--- config.mk ---
export PLATFORM = ihp-sg13g2
export DESIGN_NAME = eye_frame_capture
export DESIGN_NICKNAME = d
export VERILOG_FILES = /design/src/rtl/eye_frame_capture.sv
export SDC_FILE = /design/constraint.sdc
export NUM_CORES = 1
export LEC_CHECK = 0
export BUFFER_PORTS_ARGS = -buffer_cell sg13g2_buf_2
export CORE_MARGIN = 20
export CORE_UTILIZATION = 45
export CTS_BUF_LIST = sg13g2_buf_16
export CTS_CLUSTER_DIAMETER = 40
export CTS_CLUSTER_SIZE = 5
export DETAILED_ROUTE_END_ITERATION = 8
export PLACE_DENSITY = 0.68
export SYNTH_ARGS = -nofsm -noshare
export SYNTH_HDL_FRONTEND = slang
export SYNTH_SLANG_ARGS = --single-unit
--- constraint.sdc ---
create_clock -name clk -period 2.2 [get_ports clk]
set_clock_uncertainty 0.2 [all_clocks]
set_input_delay 0.66 -clock clk [delete_from_list [all_inputs] [get_ports clk]]
set_output_delay 0.66 -clock clk [all_outputs]
set_load 0.005 [all_outputs]
--- src/rtl/eye_frame_capture.sv ---
// eye_frame_capture: writes camera frames into a two-bank (ping-pong) image
// buffer. A frame must start with pix_sof. A frame is presented to
// pupil_detect once its last pixel has been written, and stays presented
// until frame_release.
module eye_frame_capture #(
  parameter int IMG_W = 112,
  parameter int IMG_H = 112,
  parameter int PIX_W = 8
) (
  input  logic             clk,
  input  logic             reset,
  input  logic             enable,
  input  logic             pix_valid,
  input  logic             pix_sof,
  input  logic [PIX_W-1:0] pix_data,
  output logic             buf_wr_en,
  output logic [14:0]      buf_wr_addr,
  output logic [PIX_W-1:0] buf_wr_data,
  output logic             frame_ready,
  output logic             frame_bank,
  input  logic             frame_release,
  output logic             busy,
  output logic             short_err,
  output logic [7:0]       drop_cnt
);

  localparam logic [13:0] LAST_IDX = 14'(IMG_W * IMG_H - 1);

  typedef enum logic [1:0] {
    IDLE     = 2'd0,
    WAIT_SOF = 2'd1,
    CAPTURE  = 2'd2
  } state_t;

  state_t      state;
  logic [1:0]  full;
  logic        wr_bank;
  logic        rd_bank;
  logic [13:0] pix_idx;     // index the next non-sof pixel is written to
  logic        done_q;      // final write of a frame is on the bus this cycle
  logic        done_bank;

  logic        rel;
  logic        wr_go;
  logic        last_pix;
  logic [13:0] wr_idx;
  logic [1:0]  rel_mask;
  logic [1:0]  done_mask;
  logic [1:0]  full_nxt;
  logic        rd_nxt;

  // A bank is marked full only once its final write is on the bus. As a
  // result, frame_ready rises one cycle after the last buf_wr_en.
  // Release and completion always target different banks, so the two
  // masks never collide.
  always_comb begin
    rel      = frame_release && full[rd_bank];
    wr_go    = 1'b0;
    wr_idx   = '0;
    last_pix = 1'b0;
    if (enable && pix_valid) begin
      case (state)
        WAIT_SOF: wr_go = pix_sof && !full[wr_bank];
        CAPTURE: begin
          wr_go = 1'b1;
          if (!pix_sof) begin
            wr_idx   = pix_idx;
            last_pix = (pix_idx == LAST_IDX);
          end
        end
        default: ;
      endcase
    end
    rel_mask  = {rel && rd_bank, rel && !rd_bank};
    done_mask = {done_q && done_bank, done_q && !done_bank};
    full_nxt  = (full & ~rel_mask) | done_mask;
    rd_nxt    = rd_bank ^ rel;
  end

  assign busy = (state == CAPTURE);

  // Capture FSM, bank bookkeeping and registered buffer/presentation outputs
  always_ff @(posedge clk or posedge reset) begin
    if (reset) begin
      state       <= IDLE;
      full        <= 2'b00;
      wr_bank     <= 1'b0;
      rd_bank     <= 1'b0;
      pix_idx     <= '0;
      done_q      <= 1'b0;
      done_bank   <= 1'b0;
      buf_wr_en   <= 1'b0;
      buf_wr_addr <= '0;
      buf_wr_data <= '0;
      frame_ready <= 1'b0;
      frame_bank  <= 1'b0;
      short_err   <= 1'b0;
      drop_cnt    <= '0;
    end else begin
      buf_wr_en <= wr_go;
      if (wr_go) begin
        buf_wr_addr <= {wr_bank, wr_idx};
        buf_wr_data <= pix_data;
      end
      done_q      <= last_pix;
      done_bank   <= wr_bank;
      full        <= full_nxt;
      rd_bank     <= rd_nxt;
      frame_ready <= full_nxt[rd_nxt];
      frame_bank  <= rd_nxt;

      case (state)
        IDLE: begin
          if (enable) state <= WAIT_SOF;
        end
        WAIT_SOF: begin
          if (!enable) begin
            state <= IDLE;
          end else if (pix_valid && pix_sof) begin
            if (full[wr_bank]) begin
              if (drop_cnt != 8'hFF) drop_cnt <= drop_cnt + 8'd1;
            end else begin
              state   <= CAPTURE;
              pix_idx <= 14'd1;
            end
          end
        end
        CAPTURE: begin
          if (!enable) begin
            state   <= IDLE;
            pix_idx <= '0;
          end else if (pix_valid) begin
            if (pix_sof) begin
              short_err <= 1'b1;
              pix_idx   <= 14'd1;
            end else if (last_pix) begin
              wr_bank <= ~wr_bank;
              state   <= WAIT_SOF;
              pix_idx <= '0;
            end else begin
              pix_idx <= pix_idx + 14'd1;
            end
          end
        end
        default: state <= IDLE;
      endcase
    end
  end

endmodule

==> out/metrics.cfg, run 1 <==
[job]
maxCapViolCount = 0

[clock_network]
cts_tree = done
cts_root_buf = buf_16
clock-sinks = 56
ctsResizeCount = 0
clkSlewWorstSetupHoldPaths_ns = 0.02
cts_buffers = 9
postCtsHoldBufs = 0
clk_latency_ns = 0.16
cts-root-to-sink-buffers = 2
htreeDepth = 3
postCtsSetupBuffers = 0

[yosys]
syn_area_um2 = 4547
syn_avg_cell_area_um2 = 19.60
ys_seq_elements = 56
yosysWarningCount = 1
syn_nets = 246
synth_seq_area_share_pct = 60.34
ys.flop_type = dfrbpq_1
synth_cell_types = 30
synthCells = 232

[timing]
worstMarginPinSlew_ns = 0.3155
drv_fanout = 0
fin_crit_sh_pct = 85.65
max_slew_margin_pct = 87.42
maxSlewViolCount = 0
fmax_ghz = 0.5307
min_period_ns = 1.884
setup-tns-final_ns = 0
setup_viol_count_final = 0
finalHoldViolations = 0
rsz0062_at_grt = false

[floorplanning]
die_h_um = 140.5
taps = 0
die_width_um = 140.5
die-area_um2 = 19750
row_count = 25
fp.coreArea_um2 = 9480
io_pins = 50
start_util_pct = 47.96

[power_and_ir_drop]
leakage_nw = 281.9
internal-power_mw = 2.191
p_comb_share_pct = 6.4
power.share.clock_pct = 33.5
sw_frac_of_total_pct = 15.37
p_total_mw = 2.589
p_seq_share_pct = 60.1
peakVddDrop_mv = 7.313
p_sw_uw = 397.9
power_density_nw_per_um2 = 471.1

[grt]
gr-usage-all-layers_pct = 5.536
grt_util_metal2_pct = 13.42
grt_pass1_vias = 1994
antenna_found_initial = 0
top_usage_layer = Metal2
use_metal3_pct = 9.221
grt_pass1_wl_mm = 12.32
overflow = 0
metal4_usage_pct = 0
grt_max_degree = 9

[critical_path]
critPathKind = input port to flop
worstPathMaxFanout = 8
crit_path_end_kind = flop
reg2reg_setup_slack_ns = 0.58
cp_data_arrival_time_ns = 1.72
required_ns = 2.03
critPathLaunchType = input port

[place]
dp_hpwl_mm = 5.958
portBuffers = 49
gp_congestion = 0.5008

[layout]
diodes = 0
regArea_um2 = 2743
fillers = 511
nets = 321
drive_above_1_share_pct = 21.64
synthToLayoutAreaGrowth_pct = 20.87
multi_input_area_um2 = 1620

[routing]
via_per_inst = 6.010
wirelength_mm = 7.688
first_pass_iters = 4
vias = 1833
drtAntennaViolNets = 0
drtIter0Drc = 167
wl_per_cell_um = 25.21
drc = 0

[outcome]
status = completed

[min_path]
hold_class = flop to flop

[registers in the layout, summed over array words and instances, names as in the netlist]
name         flops
buf_wr_addr     15
pix_idx         14
buf_wr_data      8
drop_cnt         8
full             2
state            2
buf_wr_en        1
done_bank        1
done_q           1
frame_ready      1
rd_bank          1
short_err        1
wr_bank          1
[worst max-delay path: stages]
cell and delay, ns:
buf_2 0.10, nand2_1 0.11, nor4_2 0.30, buf_1 0.24, o21ai_1 0.12, xor2_1 0.12, nor2_1 0.06
[worst paths after layout]
kind | start | end | cells after the start
setup reg to reg | wr_bank | pix_idx[11] | 6
hold / removal | wr_bank | done_bank | 0
hold reg to reg | wr_bank | done_bank | 0
setup / recovery | pix_sof | pix_idx[11] | 7
min in group asynchronous | reset | pix_idx[4] | 2
max in group asynchronous | reset | buf_wr_addr[9] | 4
[cells in the final DEF (no fill, tap or decap)]
| cell type | count |
|---|---|
| a21o_1 | 3 |
| o21ai_1 | 18 |
| nor2_1 | 6 |
| a21oi_2 | 2 |
| nor2b_1 | 3 |
| a22oi_1 | 17 |
| and2_1 | 7 |
| nor2_2 | 2 |
| and4_1 | 4 |
| buf_1 | 20 |
| nand2b_1 | 5 |
| mux2_1 | 14 |
| buf_16 | 9 |
| nor4_2 | 1 |
| and3_2 | 1 |
| nand3_1 | 7 |
| a21oi_1 | 6 |
| dfrbpq_1 | 56 |
| nand2_1 | 16 |
| inv_1 | 23 |
| xor2_1 | 5 |
| or3_1 | 3 |
| xnor2_1 | 6 |
| nand4_1 | 8 |
| or2_1 | 2 |
| nand3b_1 | 2 |
| nor3_2 | 1 |
| nor4_1 | 3 |
| nor3_1 | 5 |
| buf_2 | 50 |
[cells in the mapped netlist, drive strengths merged, types with 3 or more instances]
library cell   n  share of area (%)
nand2         16                2.6
a22oi         17                4.1
a21oi          8                1.8
buf            6                1.3
nand4          8                1.9
inv           23                2.8
xnor2          6                1.9
nor4           4                1.2
or3            3               0.84
and4           4                1.3
dfrbpq        56                 60
o21ai         18                3.6
nor2           8                1.4
mux2          14                5.6
xor2           5                1.6
and2           7                1.4
nand2b         5                1.0
a21o           3               0.84
nand3          7                1.4
nor3           6                1.4
nor2b          3               0.60
[area by class of cell]
class                           count  area share [%]
Inverter                           23           2.278
Clock buffer                        9           7.428
Timing Repair Buffer               70           10.89
Sequential cell                    56           49.92
Multi-Input combinational cell    147           29.48
[layer usage]
metal | vias up | wire [um]
Metal1 | 1010 | -
Metal5 | - | 0
Metal2 | 811 | 4023
Metal3 | 12 | 3599
Metal4 | 0 | 64
[logic make-up (layout without fill, tap and decap cells)]
kind of cell	count (synthesis)	in the layout	share of synthesized area, %
flip-flops	56	56	60.34
multiplexers	14	14	5.587
XOR/XNOR	11	11	3.512
AND/OR/NAND/NOR	76	76	16.20
buffers and inverters	29	102	4.031
AO/OA/AOI/OAI	46	46	10.32
[stage by stage]
stage	hold WS [ns]	area (um^2)	cells	setup slack (ns)	utilization, %
final	0.05408	5496	305	0.3156	57.97
after global routing	0.06138	5496	305	0.2459	57.97
after CTS	0.05541	5496	305	0.3502	57.97
after detailed placement	0.05198	5088	296	0.1886	53.67
after global placement	0.04935	5088	296	0.2528	53.67
after floorplan	0.02857	4547	232	0.1507	-
[power by group through the flow]
stage                     sequential, mW  combinational [mW]  clock [mW]
final                               1.56               0.166       0.868
after global routing                1.56               0.185       0.918
after CTS                           1.56               0.171       0.884
after detailed placement            1.57               0.169           0
after global placement              1.57               0.163           0
after floorplan                     1.56              0.0813           0
No activity file was read; power rests on OpenSTA's default activity.
==> run 2, diff against run 1 <==
Settings changed: PLACE_DENSITY 0.68 to 0.69.
==> run 2 against run 1 <==
Compared with the run above:
- register-to-register slack better by 0.03 ns
- power down 0.10%
- sequential share of layout area is essentially flat
- count of clock-buffer cells in the layout is the same
- cell count unchanged
- worst hold slack improved by 0.0016 ns
- setup slack gained 0.020 ns
- critical path type unchanged
- die area unchanged
- via count grew 4.1%
- wire length is 0.31% lower
- sequential power about the same
==> out/metrics.cfg, run 2 (synthesized netlist as in run 1, its figures left out) <==
[grt]
grt_pass1_wl_mm = 11.89  ; was 12.32 mm
grt_max_degree = 9  ; unchanged
metal4_usage_pct = 0  ; unchanged
grt_util_metal2_pct = 13.14  ; was 13.42%
overflow = 0  ; unchanged
antenna_found_initial = 0  ; unchanged
grt_pass1_vias = 1955  ; was 1994
gr-usage-all-layers_pct = 5.376  ; was 5.536%
use_metal3_pct = 8.881  ; was 9.221%
top_usage_layer = Metal2  ; unchanged

[power_and_ir_drop]
p_total_mw = 2.587  ; was 2.589 mW
internal-power_mw = 2.191  ; about the same
leakage_nw = 282.8  ; was 281.9 nW
p_seq_share_pct = 60.1  ; about the same
peakVddDrop_mv = 4.127  ; was 7.313 mV
power_density_nw_per_um2 = 470.3  ; was 471.1 nW/um^2
p_comb_share_pct = 6.4  ; about the same
p_sw_uw = 394.9  ; was 397.9 uW
sw_frac_of_total_pct = 15.27  ; was 15.37%
power.share.clock_pct = 33.5  ; about the same

[layout]
final_cell_mix = dfrbpq_1 (56), buf_2 (52), inv_1 (23), o21ai_1 (18), buf_1 (18)  ; was dfrbpq_1 (56), buf_2 (50), inv_1 (23), buf_1 (20), o21ai_1 (18)
largest_register = buf_wr_addr  ; unchanged
largest_register_ffs = 15  ; unchanged
reg.largest.list = buf_wr_addr (15), pix_idx (14)  ; unchanged
drive_above_1_share_pct = 22.30  ; was 21.64%
layout_commonest_cell = dfrbpq_1  ; unchanged
synthToLayoutAreaGrowth_pct = 20.95  ; was 20.87%
fillers = 494  ; was 511
nets = 321  ; unchanged
diodes = 0  ; unchanged

[timing]
max_slew_margin_pct = 88.19  ; was 87.42%
setup_viol_count_final = 0  ; unchanged
fin_crit_sh_pct = 84.77  ; was 85.65%
fmax_ghz = 0.5362  ; was 0.5307 GHz
worstMarginPinSlew_ns = 0.2961  ; was 0.3155 ns
min_period_ns = 1.865  ; was 1.884 ns
finalHoldViolations = 0  ; unchanged
setup-tns-final_ns = 0  ; unchanged
maxSlewViolCount = 0  ; unchanged
holdWs_ns = 0.05569  ; was 0.05408 ns
rsz0062_at_grt = false  ; unchanged
drv_fanout = 0  ; unchanged

[critical_path]
max_stage_delay_ns = 0.29  ; was 0.30 ns
critPathSlowestCell = nor4_2  ; unchanged
critPathLaunchType = input port  ; unchanged
path_cells = buf_2, nand2_1, nor4_2, nor2_2, buf_1, or3_1, a21oi_1  ; was buf_2, nand2_1, nor4_2, buf_1, o21ai_1, xor2_1, nor2_1
worstPathMaxFanout = 8  ; unchanged
crit_path_end_kind = flop  ; unchanged
required_ns = 2.03  ; about the same
cp_data_arrival_time_ns = 1.69  ; was 1.72 ns
path_buf_inv = 2  ; unchanged
path_delay_family = simple AND/OR/NAND/NOR gates  ; unchanged
critPathKind = input port to flop  ; unchanged

[place]
portBuffers = 49  ; unchanged
dp_hpwl_mm = 5.986  ; was 5.958 mm
gp_congestion = 0.5044  ; was 0.5008

[routing]
drtAntennaViolNets = 0  ; unchanged
vias = 1908  ; was 1833
via_per_inst = 6.256  ; was 6.010
wl_per_cell_um = 25.13  ; was 25.21 um
wl_metal2_mm = 3.915  ; was 4.023 mm
wl_metal3_mm = 3.613  ; was 3.599 mm
wl_metal4_um = 112  ; was 64 um
wirelength_mm = 7.664  ; was 7.688 mm
drc = 0  ; unchanged
first_pass_iters = 4  ; unchanged
drtIter0Drc = 90  ; was 167

[min_path]
hold_class = flop to flop  ; unchanged

[floorplanning]
die_width_um = 140.5  ; unchanged
die_h_um = 140.5  ; unchanged
row_count = 25  ; unchanged
taps = 0  ; unchanged
fp.coreArea_um2 = 9480  ; unchanged
io_pins = 50  ; unchanged
start_util_pct = 47.96  ; unchanged
die-area_um2 = 19750  ; unchanged

[outcome]
status = completed  ; unchanged

[job]
maxCapViolCount = 0  ; unchanged

[clock_network]
htreeDepth = 3  ; unchanged
cts_buffers = 9  ; unchanged
ctsResizeCount = 0  ; unchanged
clock-sinks = 56  ; unchanged
clk_latency_ns = 0.16  ; about the same
postCtsHoldBufs = 0  ; unchanged
postCtsSetupBuffers = 0  ; unchanged
cts-root-to-sink-buffers = 2  ; unchanged
cts_tree = done  ; unchanged
cts_root_buf = buf_16  ; unchanged
clkSlewWorstSetupHoldPaths_ns = 0.02  ; about the same

[run 2: per-stage QoR]
stage	utilization, %	cells	cell area, um^2	setup slack (ns)
final	58.01	305	5499	0.3351
after global placement	53.70	296	5091	0.2162
after global routing	58.01	305	5499	0.2571
after floorplan	-	232	4547	0.1507
after CTS	58.01	305	5499	0.3571
after detailed placement	53.70	296	5091	0.1967
[run 2: final timing paths]
kind                                    to  slack (ns)  depth (start not counted)    start
setup / recovery                pix_idx[7]        0.34                          7  pix_sof
hold / removal                   done_bank        0.06                          0  wr_bank
setup reg to reg                pix_idx[7]        0.61                          6  wr_bank
hold reg to reg                  done_bank        0.06                          0  wr_bank
max in group asynchronous  buf_wr_addr[10]        0.71                          4    reset
min in group asynchronous        short_err        0.65                          2    reset
[run 2: area by class of cell]
cell class / instances / area (um^2) / share of cell area [%]
sequential: 56 / 2743 / 49.88
multi-input combinational: 147 / 1620 / 29.46
timing repair buffer: 70 / 602.4 / 10.95
clock buffer: 9 / 408.2 / 7.423
inverter: 23 / 125.2 / 2.276
[run 2: worst register-to-register path, delay by kind of cell, from the launching register on]
kind / cells / stage delay [ns]
DFF: 1 / 0.22
buffers and inverters: 1 / 0.17
muxes: 1 / 0.22
AOI/OAI and AO/OA: 1 / 0.08
and+or+nand+nor: 3 / 0.58
[run 2: power by group through the flow]
stage	logic, mW	registers [mW]	clock network [mW]
global route	0.184	1.56	0.908
CTS	0.171	1.55	0.880
finish	0.166	1.56	0.865
floorplan	0.0813	1.56	0
global placement	0.169	1.56	0
detailed placement	0.168	1.57	0
[run 2: per-layer routing]
metal | vias up | share of wire (%)
Metal1 | 1006 | -
Metal2 | 872 | 51
Metal3 | 27 | 47
Metal4 | 3 | 1.5
Metal5 | - | 0.30
==> run 3, diff against run 2 <==
Settings changed: ABC_AREA set to 1.
Clock period 2.2 ns to 1.8 ns, I/O delays scaled along.
==> run 3 against run 2 <==
Compared with the run above:
- count of clock-buffer cells in the layout stayed put
- clock power up 23%
- sequential share of layout area hardly changed
- critical path depth is 3 higher
- non-clock buffer count is 4 higher
- wire length rose by 4.9%
==> out/metrics.cfg, run 3 <==
[yosys]
yosys.cell_count.top_type = dfrbpq_1  ; unchanged
syn_avg_cell_area_um2 = 17.81  ; was 19.60 um^2
synth_seq_area_share_pct = 61.14  ; was 60.34%
synthSimpleGateAreaFrac_pct = 17.75  ; was 16.20%
syn_area_um2 = 4487  ; was 4547 um^2
synth_compound_area_share_pct = 9.260  ; was 10.32%
synthCells = 252  ; was 232
synth_common_cells = dfrbpq_1 (56), inv_1 (34), o21ai_1 (29)  ; was dfrbpq_1 (56), inv_1 (23), o21ai_1 (18)
yosysWarningCount = 1  ; unchanged
ys_seq_elements = 56  ; unchanged
synth_top_area_cell = dfrbpq_1  ; unchanged
synthMuxAreaShare_pct = 4.044  ; was 5.587%
synth_xor_xnor_area_share_pct = 2.588  ; was 3.512%
syn_nets = 266  ; was 246
synth_cell_types = 23  ; was 30
synth.area.top_cells = dfrbpq_1 (61%), o21ai_1 (5.9%), nand3_1 (4.7%)  ; was dfrbpq_1 (60%), mux2_1 (5.6%), a22oi_1 (4.1%)
netlist.area_leader.share_pct = 61.14  ; was 60.34%
ys.flop_type = dfrbpq_1  ; unchanged
synth_comb_area_leader = simple AND/OR/NAND/NOR gates  ; unchanged

[routing]
drtIter0Drc = 82  ; was 90
drc = 0  ; unchanged
wirelength_mm = 8.040  ; was 7.664 mm
vias = 1921  ; was 1908
via_per_inst = 5.821  ; was 6.256
wl_per_cell_um = 24.36  ; was 25.13 um
drtAntennaViolNets = 0  ; unchanged
first_pass_iters = 4  ; unchanged

[critical_path]
r2r_end = pix_idx[10]  ; was pix_idx[7]
critPathKind = input port to flop  ; unchanged
critPathLaunchType = input port  ; unchanged
cp_data_arrival_time_ns = 1.43  ; was 1.69 ns
critPathCapture = pix_idx[10]  ; was pix_idx[7]
required_ns = 1.64  ; was 2.03 ns
reg2reg_setup_slack_ns = 0.30  ; was 0.61 ns
worstPathMaxFanout = 6  ; was 8
crit_start = enable  ; was pix_sof
crit_path_end_kind = flop  ; unchanged
r2r_cells = 7  ; was 6
rr_startpoint = pix_idx[1]  ; was wr_bank

[timing]
max_slew_margin_pct = 91.18  ; was 88.19%
maxSlewViolCount = 0  ; unchanged
worstMarginPinSlew_ns = 0.2211  ; was 0.2961 ns
finalHoldViolations = 0  ; unchanged
fmax_ghz = 0.6319
fin_crit_sh_pct = 87.91
rsz0062_at_grt = false  ; unchanged
setup-tns-final_ns = 0  ; unchanged
drv_fanout = 0  ; unchanged
min_period_ns = 1.582
setup_viol_count_final = 0  ; unchanged

[clock_network]
postCtsHoldBufs = 0  ; unchanged
postCtsSetupBuffers = 0  ; unchanged
clock-sinks = 56  ; unchanged
ctsResizeCount = 0  ; unchanged
htreeDepth = 3  ; unchanged
cts_buffers = 9  ; unchanged
cts-root-to-sink-buffers = 2  ; unchanged
clkSlewWorstSetupHoldPaths_ns = 0.02  ; about the same
cts_tree = done  ; unchanged
cts_root_buf = buf_16  ; unchanged
clk_latency_ns = 0.16  ; about the same

[power_and_ir_drop]
p_total_mw = 3.186  ; was 2.587 mW
leakage_nw = 272.1  ; was 282.8 nW
peakVddDrop_mv = 4.975  ; was 4.127 mV
power_density_nw_per_um2 = 578.8  ; was 470.3 nW/um^2

[floorplanning]
taps = 0  ; unchanged
io_pins = 50  ; unchanged
die_width_um = 139.9  ; was 140.5 um
start_util_pct = 47.79  ; was 47.96%
row_count = 25  ; unchanged
die_h_um = 139.9  ; was 140.5 um
die-area_um2 = 19560  ; was 19750 um^2
fp.coreArea_um2 = 9390  ; was 9480 um^2

[layout]
largest_register = buf_wr_addr  ; unchanged
largest_register_ffs = 15  ; unchanged
layout_commonest_cell = dfrbpq_1  ; unchanged
drive_above_1_share_pct = 23.03  ; was 22.30%
fillers = 520  ; was 494
synthToLayoutAreaGrowth_pct = 22.69  ; was 20.95%
diodes = 0  ; unchanged
reg.largest.list = buf_wr_addr (15), pix_idx (14)  ; unchanged
nets = 346  ; was 321
final_cell_mix = dfrbpq_1 (56), buf_2 (54), inv_1 (33), o21ai_1 (29), nand2_1 (28)  ; was dfrbpq_1 (56), buf_2 (52), inv_1 (23), o21ai_1 (18), buf_1 (18)

[place]
dp_hpwl_mm = 6.170  ; was 5.986 mm
gp_congestion = 0.4938  ; was 0.5044
portBuffers = 49  ; unchanged

[grt]
grt_max_degree = 9  ; unchanged
grt_pass1_wl_mm = 12.36  ; was 11.89 mm
grt_pass1_vias = 1961  ; was 1955
gr-usage-all-layers_pct = 5.719  ; was 5.376%
antenna_found_initial = 0  ; unchanged
overflow = 0  ; unchanged

[job]
maxCapViolCount = 0  ; unchanged

[min_path]
hold_class = flop to flop  ; unchanged

[outcome]
status = completed  ; unchanged

==> run 3: changes by cell type in the layout (fill, tap and decap cells not counted), moves of 8 or more <==
cell	change
a22oi_1	-17
nand3_1	+16
nor2_1	+14
nand2_1	+12
o21ai_1	+11
inv_1	+10
a21oi_1	+8
==> run 3: worst max-delay path, cell delays in order <==
cell and delay [ns]:
buf_2 0.07, nand3_1 0.10, nor2_1 0.09, nand2_2 0.09
nand2_1 0.06, nand2b_2 0.06, nor3_2 0.18, nand2_1 0.11
nand2_1 0.05, nor2b_1 0.08
==> run 3: final cells by class <==
cell class	instances	area (um^2)	area share, %
Inverter	35	194.1	3.527
Sequential cell	56	2743	49.84
Multi-Input combinational cell	156	1510	27.42
Timing Repair Buffer	74	649.6	11.80
Clock buffer	9	408.2	7.416
==> run 3: through the flow <==
step	hold WS [ns]	cell area (um^2)	cells	utilization (%)	setup slack [ns]
floorplan	0.03243	4489	252	-	0.1822
global placement	0.04862	5097	321	54.28	0.08981
detailed placement	0.05133	5097	321	54.28	0.06345
CTS	0.05511	5505	330	58.63	0.2298
global route	0.06731	5505	330	58.63	0.09179
finish	0.05310	5505	330	58.63	0.2176
==> run 3: how the worst min path moves through the flow <==
stage / startpoint / slack (ns) / cells past startpoint / endpoint
after global placement: wr_bank / 0.05 / 0 / done_bank
after detailed placement: wr_bank / 0.05 / 0 / done_bank
after floorplan: wr_bank / 0.03 / 0 / done_bank
after CTS: wr_bank / 0.06 / 0 / done_bank
after global routing: wr_bank / 0.07 / 0 / done_bank
final: wr_bank / 0.05 / 0 / done_bank
==> run 3: logic make-up (layout without fill, tap and decap cells) <==
group	count (synthesis)	after routing
compound gates	45	45
buf+inv	40	118
simple gates	93	93
xor+xnor	8	8
mux	10	10
flops	56	56
==> run 3: per-layer routing <==
metal   routed length [um]  part of all wire, %  track usage (%)
Metal2                4429                   55            14.56
Metal4                  99                  1.2                0
Metal5                   0                    0                0
Metal3                3511                   44            8.992
==> run 3: where the power goes <==
part / internal [mW] / switching (mW)
Sequential: 1.85 / 0.0501
Clock: 0.726 / 0.335
Combinational: 0.119 / 0.106
Total: 2.69 / 0.491
